### src/rtl/alu_arbiter.sv
// Round-robin arbiter/sequencer sharing one ALU between two requesters.
// Each accepted op is latched, issued to the ALU for one cycle, and the
// captured result is returned on a response channel tagged with the requester id.
module alu_arbiter #(
  parameter int unsigned W = 4
) (
  input  logic         clk,
  input  logic         rst,
  input  logic         req0_valid,
  output logic         req0_ready,
  input  logic [2:0]   req0_func,
  input  logic [W-1:0] req0_a,
  input  logic [W-1:0] req0_b,
  input  logic         req1_valid,
  output logic         req1_ready,
  input  logic [2:0]   req1_func,
  input  logic [W-1:0] req1_a,
  input  logic [W-1:0] req1_b,
  output logic [2:0]   alu_func,
  output logic [W-1:0] alu_a,
  output logic [W-1:0] alu_b,
  input  logic [W-1:0] alu_sum,
  input  logic         alu_cout,
  input  logic         alu_overflow,
  output logic         rsp_valid,
  input  logic         rsp_ready,
  output logic         rsp_id,
  output logic [W-1:0] rsp_result,
  output logic         rsp_cout,
  output logic         rsp_overflow,
  output logic         rsp_zero,
  output logic         busy,
  output logic [7:0]   ops_done
);

  localparam int unsigned FUNC_W = 3;
  localparam int unsigned CNT_W  = 8;

  typedef enum logic [1:0] {
    ST_IDLE  = 2'd0,
    ST_ISSUE = 2'd1,
    ST_RESP  = 2'd2
  } state_t;

  state_t              r_state;
  state_t              w_next;
  logic                r_ptr;
  logic [FUNC_W-1:0]   r_func;
  logic [W-1:0]        r_a;
  logic [W-1:0]        r_b;
  logic                r_id;
  logic [W-1:0]        r_rsp_result;
  logic                r_rsp_cout;
  logic                r_rsp_overflow;
  logic                r_rsp_zero;
  logic [CNT_W-1:0]    r_ops_done;

  logic                w_any;
  logic                w_gnt_id;
  logic                w_accept;
  logic                w_rsp_hs;

  // Tie goes to the pointer; a lone valid always wins.
  assign w_any    = req0_valid | req1_valid;
  assign w_gnt_id = (req0_valid & req1_valid) ? r_ptr : req1_valid;
  assign w_accept = (r_state == ST_IDLE) & w_any;
  assign w_rsp_hs = (r_state == ST_RESP) & rsp_ready;

  // State register.
  always_ff @(posedge clk or posedge rst) begin
    if (rst) r_state <= ST_IDLE;
    else     r_state <= w_next;
  end

  // Next-state logic.
  always_comb begin
    w_next = r_state;
    case (r_state)
      ST_IDLE:  if (w_any) w_next = ST_ISSUE;
      ST_ISSUE: w_next = ST_RESP;
      ST_RESP:  if (rsp_ready) w_next = ST_IDLE;
      default:  w_next = ST_IDLE;
    endcase
  end

  // Per-state handshake and status outputs.
  always_comb begin
    req0_ready = 1'b0;
    req1_ready = 1'b0;
    rsp_valid  = 1'b0;
    busy       = 1'b1;
    case (r_state)
      ST_IDLE: begin
        busy       = 1'b0;
        req0_ready = w_any & ~w_gnt_id;
        req1_ready = w_any & w_gnt_id;
      end
      ST_RESP:  rsp_valid = 1'b1;
      default: ;
    endcase
  end

  // Operand latch and round-robin pointer update on request handshake.
  always_ff @(posedge clk or posedge rst) begin
    if (rst) begin
      r_func <= '0;
      r_a    <= '0;
      r_b    <= '0;
      r_id   <= 1'b0;
      r_ptr  <= 1'b0;
    end else if (w_accept) begin
      r_func <= w_gnt_id ? req1_func : req0_func;
      r_a    <= w_gnt_id ? req1_a    : req0_a;
      r_b    <= w_gnt_id ? req1_b    : req0_b;
      r_id   <= w_gnt_id;
      r_ptr  <= ~w_gnt_id;
    end
  end

  // Capture ALU result and flags during the issue cycle.
  always_ff @(posedge clk or posedge rst) begin
    if (rst) begin
      r_rsp_result   <= '0;
      r_rsp_cout     <= 1'b0;
      r_rsp_overflow <= 1'b0;
      r_rsp_zero     <= 1'b0;
    end else if (r_state == ST_ISSUE) begin
      r_rsp_result   <= alu_sum;
      r_rsp_cout     <= alu_cout;
      r_rsp_overflow <= alu_overflow;
      r_rsp_zero     <= (alu_sum == '0);
    end
  end

  // Completed-response counter, wraps naturally.
  always_ff @(posedge clk or posedge rst) begin
    if (rst)           r_ops_done <= '0;
    else if (w_rsp_hs) r_ops_done <= r_ops_done + CNT_W'(1);
  end

  assign alu_func     = r_func;
  assign alu_a        = r_a;
  assign alu_b        = r_b;
  assign rsp_id       = r_id;
  assign rsp_result   = r_rsp_result;
  assign rsp_cout     = r_rsp_cout;
  assign rsp_overflow = r_rsp_overflow;
  assign rsp_zero     = r_rsp_zero;
  assign ops_done     = r_ops_done;

endmodule
### config.mk
export PLATFORM = asap7
export DESIGN_NAME = alu_arbiter
export DESIGN_NICKNAME = d
export VERILOG_FILES = /design/src/rtl/alu_arbiter.sv
export SDC_FILE = /design/constraint.sdc
export NUM_CORES = 1
export LEC_CHECK = 0
export ABC_AREA = 1
export ABC_CLOCK_PERIOD_IN_PS = 230
export BUFFER_PORTS_ARGS = -buffer_cell BUFx2_ASAP7_75t_R
export CORE_MARGIN = 0.5
export CORE_UTILIZATION = 35
export CORNER = TC
export CTS_CLUSTER_SIZE = 12
export DETAILED_ROUTE_END_ITERATION = 7
export MAX_ROUTING_LAYER = M5
export PLACE_DENSITY = 0.64
export SYNTH_ARGS = -nofsm -noshare
export SYNTH_HDL_FRONTEND = slang
export SYNTH_SLANG_ARGS = --single-unit
### constraint.sdc
# times in ps, capacitances in fF
create_clock -name clk -period 230 [get_ports clk]
set_clock_uncertainty 5 [all_clocks]
set_input_delay 46 -clock clk [delete_from_list [all_inputs] [get_ports clk]]
set_output_delay 46 -clock clk [all_outputs]
set_load 1 [all_outputs]
## Yosys cells after proc, flatten, opt, wreduce, memory -nomap -nowiden

Index checks and enable logic that the tools add are counted.
W data, S select, Z words.

| storage, ports and cells | value |
|---|---|
| register bits after elaboration | 30 |
| word-level logic and storage cells | 37 |

| operators by class | value |
|---|---|
| $add $sub $neg | 1 |
| equal/unequal tests | 4 |
| mux-type cells | 11 |
| bitwise logic cells | 7 |
| reductions and logical operators | 3 |

Operators with widths:

| kind | number |
|---|---|
| $add A8 B1 Y8 const B | 1 |
| $mux W4 | 2 |
| $pmux W2 S3 | 1 |
| $and A1 B1 Y1 | 5 |
| $mux W1 | 5 |
| $logic_not A4 Y1 | 1 |
| $mux W2 | 2 |
| $ne A2 B2 Y1 const B | 2 |
| $mux W3 | 1 |
| $eq A2 B1 Y1 const B | 1 |
| $eq A2 B2 Y1 const B | 1 |
| $logic_not A2 Y1 | 1 |
| $reduce_and A2 Y1 | 1 |
| $not A1 Y1 | 1 |
| $or A1 B1 Y1 | 1 |

## Depth between registers and ports, before layout

Gate-level depths: netlist of run 1.

| depth | value |
|---|---|
| depth in word-level cells | 5 |
| gate-level depth with buffers | 7 |

## Least setup slack after synthesis of run 1

Ideal clock, no wire load.

| path | value |
|---|---|
| path kind | reg-to-reg |
| from | register r_state[0] |
| to | register r_ops_done[6] (netlist: ops_done[6]) |
| arrival time | 206.1 ps |
| path slack | 0.0 ps |
| stages on the path, launching flop included | 4 |
| path buffers | 0 |
| clock period less this slack | 230.0 ps |
| cells stage by stage | DFFASRHQNx1 > NAND3x1 > NOR3x1 > XOR2x2 |

| between the ends | value |
|---|---|
| cells in the longest elaborated chain, start to end | 2 |

Ends and longest elaborated chain:

| what | RTL line | text |
|---|---|---|
| start: declaration | 45 | `state_t r_state;` |
| start signal: assignment | 72 | `else r_state <= w_next;` |
| $eq A2 B2 Y1 | 67 | `assign w_rsp_hs = (r_state == ST_RESP) & rsp_ready;` |
| $and A1 B1 Y1 | 67 |  |
| end signal: assignment | 138 | `else if (w_rsp_hs) r_ops_done <= r_ops_done + CNT_W'(1);` |
| end: declaration | 56 | `logic [CNT_W-1:0] r_ops_done;` |

No other way between the ends.
A chain may end at the register's enable or synchronous reset.

## Worst setup path after layout of run 1

| path | value |
|---|---|
| from | register r_ptr |
| to | output req0_ready |

| between the ends | value |
|---|---|
| cells in the longest elaborated chain, start to end | 4 |

Ends and longest elaborated chain:

| what | RTL line | text |
|---|---|---|
| start: declaration | 47 | `logic r_ptr;` |
| start signal: assignment | 116 | `r_ptr <= ~w_gnt_id;` |
| $mux W1 | 65 | `assign w_gnt_id = (req0_valid & req1_valid) ? r_ptr : req1_valid;` |
| $not A1 Y1 | 95 | `req0_ready = w_any & ~w_gnt_id;` |
| $and A1 B1 Y1 | 95 |  |
| $mux W1 | 92 | `case (r_state)` |
| end: declaration | 10 | `output logic req0_ready,` |

No other way between the ends.

==> metrics, run 1 <==
status=finished, violations left; failing checks=setup timing; CORE AREA=67.36 µm²; multi-input logic area=11.10 µm²; vias in the first global route=1744; worst r2r path cells=4; largest net degree at the start of global routing=31; unrepaired setup endpoints after global routing=true; crit path capture type=primary output; Detail Route Antenna Nets=0; fin. max-slew vios=0; leading cell types in the layout, fill and taps excluded=BUFx2, INVx1, DFFASRHQNx1, TIEHIx1, NOR2x1; M4 wire len=36 µm; io pins=64; share of post-route cells with drive strength above 1=44.56%; actual slew at the worst max-slew pin=90.65 ps; Hold Vio Cnt, Final=0; R2R Path End=ops_done[6]$_DFFE_PP0P_; H-tree Lvls=2; vias per cell=5.003; PwrDens=26250 mW/mm²; worst min-delay path class=input pin to register; CTS sink count=30; Vert. Die Dim=9.395 µm; register area share after synthesis=46.10%; CP max-delay cell=DFFASRHQNx1; fmax=3889 MHz; crit-path max cell delay=75 ps; Post-Syn Instances=172; Static Leak=23.29 nW; Worst path depth=4; Worst Path Max Fanout=3; Non-Filler Instances=345; Final Core Density=51.23%; R2R setup slack=-13 ps; Max VDD drop=0.006400 V; Mapped Area=24.67 µm²; worst path bufs/invs=1; die width=9.395 µm; DRT iter0 DRCs=26; GPL Wtd Cong=0.5743; worst hold margin=8.755 ps; commonest non-fill, non-tap cell in the layout=BUFx2; CP Launch Point=r_ptr$_DFFE_PP0P_; Total Wirelength=429 µm; CTS max path bufs=2; Top delay family on crit path=flip-flops; Critical Path Sink=req0_ready; CTS tree=built; wire length on M2=175 µm; Worst EP required=179 ps; arrival time worst endpoint=206 ps; Overflow after GRT=0; crit-path most repeated cell=NAND2x2; Post-CTS Hold Buffers=0; Reg2Reg Launch Point=r_state[0]$_DFFE_PP0P_; total number of vias=1726; syn_area_per_cell=0.1434 µm²; M3 wire len=198 µm; drt drc=0; max_slew headroom=71.67%; Area Growth Syn to Fin=39.90%; final worst-path setup slack=-27.16 ps; Routed wire per std cell=1.243 µm; critical path type=register to primary output; Register Area=11.37 µm²; CTS buffer count=5; drt pass-1 iters=2; input/output buffers=63; Initial Utilization=36.62%; first-pass GRT wire length=750 µm; fillers=404; Clock Latency Late Sink=50 ps; Worst setup SP type=register; Clk pin slew, worst setup/hold paths=30 ps; min Tclk post-route=257.2 ps; crit-path cells=NAND2x2, NAND2x2, AND2x4, BUFx6f; Detailed Place HPWL=338.8 µm; Cell variety after synth=26; dpl cells=329; diode count=0; Total Routing Usage GR=8.675%; YS warnings=1; Synth Register Bits=30; final setup fails=8; root buffer cell=BUFx2; # rows=30; die footprint=88.27 µm²; Max Cap Viol=0; setup total negative slack=-117.7 ps; NumNets Final=317; final period utilization=111.8%; max layer used=M5
-- registers in the layout (all words and copies together), names as in the netlist --
register,flops
alu_b,4
rsp_id,1
r_ptr,1
rsp_overflow,1
rsp_zero,1
alu_func,3
alu_a,4
r_state,2
ops_done,8
rsp_cout,1
rsp_result,4
-- metal layers --
metal | global-route usage, % | vias to the layer above
M7 | - | -
M6 | - | 0
M5 | 2.575 | 0
M4 | 3.128 | 30
M3 | 12.42 | 83
M2 | 14.78 | 903
M1 | - | 710
-- layout make-up --
type	instances	share of cell area [%]
timing repair buffer	81	19.01
tap	60	5.070
tie	30	3.802
sequential	30	32.95
inverter	35	4.647
clock buffer	8	2.366
multi-input combinational	101	32.15
-- per-stage QoR --
step / power, mW / area [µm²] / setup WS (ps)
3_3_place_gp: 0.7534 / 32.53 / 4.673
6_report: 0.9060 / 34.51 / -27.16
2_1_floorplan: 0.6346 / 25.94 / 0.02894
4_1_cts: 0.9085 / 34.29 / -29.45
5_1_grt: 0.9450 / 34.51 / -37.87
3_5_place_dp: 0.7559 / 32.53 / 2.580
-- how the worst min path moves through the flow --
stage | start | endpoint | slack (ps) | cells past startpoint
after floorplan | req1_a[3] | alu_a[3]$_DFFE_PP0P_ | 49 | 2
after global placement | rsp_zero$_DFFE_PP0P_ | rsp_zero$_DFFE_PP0P_ | 53 | 1
after detailed placement | rsp_zero$_DFFE_PP0P_ | rsp_zero$_DFFE_PP0P_ | 53 | 1
after CTS | alu_cout | rsp_cout$_DFFE_PP0P_ | 6 | 2
after global routing | alu_overflow | rsp_overflow$_DFFE_PP0P_ | 5 | 2
final | alu_cout | rsp_cout$_DFFE_PP0P_ | 9 | 2
-- Yosys cell counts --
cell / instances / area share, %
NAND2x2: 13 / 7.7
BUFx2: 1 / 0.30
AO21x2: 2 / 0.83
XOR2x2: 5 / 3.3
NOR2x2: 2 / 1.2
AND3x1: 8 / 2.8
NAND2x1: 15 / 5.3
OR3x1: 2 / 0.71
BUFx4f: 1 / 0.47
INVx4: 1 / 0.35
OA21x2: 1 / 0.41
AND2x2: 9 / 3.2
AOI21x1: 2 / 0.95
BUFx12f: 1 / 1.1
NAND3x1: 1 / 0.65
TIEHIx1: 1 / 0.18
NOR2x1: 17 / 6.0
AO21x1: 6 / 2.1
DFFASRHQNx1: 30 / 46
INVx1: 33 / 5.9
BUFx6f: 2 / 1.2
NOR3x1: 2 / 1.3
OAI22x1: 1 / 0.59
OA22x2: 1 / 0.59
OAI21x1: 14 / 6.6
INVx2: 1 / 0.24
-- kinds of logic (layout without fill, tap and decap cells) --
logic type / count (synthesis) / count (layout) / synth area share [%]
compound gates: 27 / 27 / 12.12
xor+xnor: 5 / 5 / 3.251
buf+inv: 40 / 124 / 9.456
flops: 30 / 30 / 46.10
other cells: 1 / 30 / 0.1773
simple gates: 69 / 69 / 28.90
-- power by group --
group	internal [mW]	leakage, nW	total [mW]	switching [mW]
clock network	0.0589	0.955	0.111	0.0525
registers	0.248	5.12	0.289	0.0406
logic	0.246	17.2	0.506	0.260
-- timing repair --
action / in CTS / in global routing
setup buffers: 5 / 3
pin swaps: 5 / 4
gates cloned: 0 / 1
resized for setup: 14 / 0
setup endpoints to repair: 5 / 24
Note: power is estimated with default switching activity, not from simulation.
==> inputs of run 2 (changes only) <==
- PLACE_DENSITY: 0.64 -> 0.72
- SLEW_MARGIN: not set -> 15
==> run 2 against run 1 <==
The flow still finishes with violations (setup timing). Hold slack got worse by 1.5 ps. Maximum frequency about the same. Cell count increased by 0.58%. Die area unchanged. Clock-buffer cell count decreased by 1. First-iteration DRC count decreased by 88%. Flip-flop and latch count unchanged. Non-clock buffer count increased by 3. Combinational power increased by 1%. Register-to-register slack improved by 9.8 ps. Routed wire length increased by 2.3%. Critical path type unchanged.
==> metrics, run 2 (synthesis gave the netlist of run 1 again) <==
input/output buffers=63 (unchanged); critical path type=register to primary output; CTS tree=built; final worst-path setup slack=-26.91 ps (+0.2500 ps); PwrDens=26140 mW/mm² (-0.42%); min Tclk post-route=256.9 ps (-0.2500 ps); GPL Wtd Cong=0.5368 (-6.5%); DP Area=32.38 µm² (-0.45%); Top delay family on crit path=buffers and inverters; Static Leak=24.07 nW (+3.4%); fin. max-slew vios=0 (unchanged); Detailed Place HPWL=333.3 µm (-1.6%); Total Routing Usage GR=8.592% (-0.083 points); total number of vias=1749 (+1.3%); Routed wire per std cell=1.265 µm (+1.7%); worst min-delay path class=input pin to register; Total Wirelength=439 µm (+2.3%); die width=9.395 µm (unchanged); status=finished, violations left; crit path capture type=primary output; NumNets Final=320 (+0.95%); worst hold margin=7.273 ps (-1.483 ps); H-tree Lvls=2 (unchanged); largest net degree at the start of global routing=31 (unchanged); CTS sink count=30 (unchanged); CP max-delay cell=DFFASRHQNx1; leading cell types in the layout, fill and taps excluded=BUFx2, INVx1, DFFASRHQNx1, TIEHIx1, BUFx3; DRT iter0 DRCs=3 (-88%); drt drc=0 (unchanged); vias per cell=5.040 (+0.75%); commonest non-fill, non-tap cell in the layout=BUFx2; worst path bufs/invs=4 (+3); share of post-route cells with drive strength above 1=45.64% (+1.1 points); Vert. Die Dim=9.395 µm (unchanged); Max VDD drop=0.005742 V (-10%); Final Instance Area=34.89 µm² (+1.1%); unrepaired setup endpoints after global routing=true; # rows=30 (unchanged); Max Cap Viol=0 (unchanged); Hold Vio Cnt, Final=0 (unchanged); Worst Path Max Fanout=2 (-1); Detail Route Antenna Nets=0 (unchanged); final period utilization=111.7% (about the same); die footprint=88.27 µm² (unchanged); Clock Latency Late Sink=49 ps (about the same); first-pass GRT wire length=746 µm (-0.53%); Initial Utilization=36.62% (unchanged); io pins=64 (unchanged); arrival time worst endpoint=206 ps (about the same); final setup fails=6 (-2); drt pass-1 iters=3 (+1); Post-CTS Hold Buffers=0 (unchanged); CTS buffer count=5 (unchanged); max_slew headroom=71.40% (-0.27 points); crit-path most repeated cell=BUFx3; fmax=3892 MHz (about the same); Worst setup SP type=register; Area Growth Syn to Fin=41.43%; crit-path cells=BUFx3, BUFx6f, NAND2x2, INVx2, BUFx3; Final Core Density=51.80% (+0.56 points); R2R setup slack=-4 ps (+10 ps); crit-path max cell delay=72 ps (-2 ps); actual slew at the worst max-slew pin=91.51 ps (+0.8606 ps); root buffer cell=BUFx2; failing checks=setup timing; Non-Filler Instances=347 (+0.58%); diode count=0 (unchanged); max FFs per register=8 (unchanged); CTS max path bufs=2 (unchanged); dpl cells=328 (-0.30%); vias in the first global route=1804 (+3.4%); Overflow after GRT=0 (unchanged); Clk pin slew, worst setup/hold paths=29 ps (about the same); Worst EP required=179 ps (about the same); CORE AREA=67.36 µm² (unchanged)
## run 2: final timing paths
path / startpoint / endpoint / depth (start not counted)
min reg2reg: rsp_zero$_DFFE_PP0P_ / rsp_zero$_DFFE_PP0P_ / 1
min: alu_overflow / rsp_overflow$_DFFE_PP0P_ / 2
min in group asynchronous: rst / ops_done[2]$_DFFE_PP0P_ / 3
max reg2reg: r_state[0]$_DFFE_PP0P_ / ops_done[6]$_DFFE_PP0P_ / 5
max: r_state[0]$_DFFE_PP0P_ / rsp_valid / 5
max in group asynchronous: rst / alu_a[1]$_DFFE_PP0P_ / 3
## run 2: worst register-to-register path, stage by stage, from the launching register on
cell and delay [ps]:
DFFASRHQNx1 72, BUFx3 29, BUFx4f 19, NAND3x2 27
NOR3x1 29, XOR2x2 38
## run 2: where the power goes
group / total [mW] / internal (mW) / switching (mW)
clock: 0.109 / 0.0584 / 0.0511
sequential: 0.290 / 0.248 / 0.0420
combinational: 0.513 / 0.246 / 0.266
## run 2: per-layer routing
metal  GRT usage, %  wire, µm  vias up
M1                -         -      714
M2            14.45       171      913
M3            12.64       205       91
M4            2.661        37       31
M5            2.770        25        0
M6                -         0        0
M7                -         0        -
## run 2: area by class of cell
class                   count  area, µm²
clock buffers               7     0.7727
fillers                   372      32.47
inverters                  35      1.618
multi-input cells         101      11.28
flip-flops and latches     30      11.37
well taps                  60      1.750
tie cells                  30      1.312
repair buffers             84      6.780
## run 2: what timing repair did
item / 4_1_cts / 5_1_grt
gates cloned: 0 / 0
setup buffers: 10 / 3
setup endpoints to repair: 8 / 16
resized for setup: 13 / 4
pin swaps: 5 / 5
## run 2: metrics by stage
| stage | setup WS [ps] | setup TNS (ps) | power [mW] |
|---|---|---|---|
| final | -26.91 | -91.21 | 0.9121 |
| after global routing | -35.14 | -145.1 | 0.9515 |
| after CTS | -29.32 | -110.3 | 0.9136 |
| after detailed placement | -4.440 | -5.140 | 0.7514 |
| after global placement | -0.09288 | -0.09288 | 0.7479 |
| after floorplan | 0.02894 | 0 | 0.6346 |
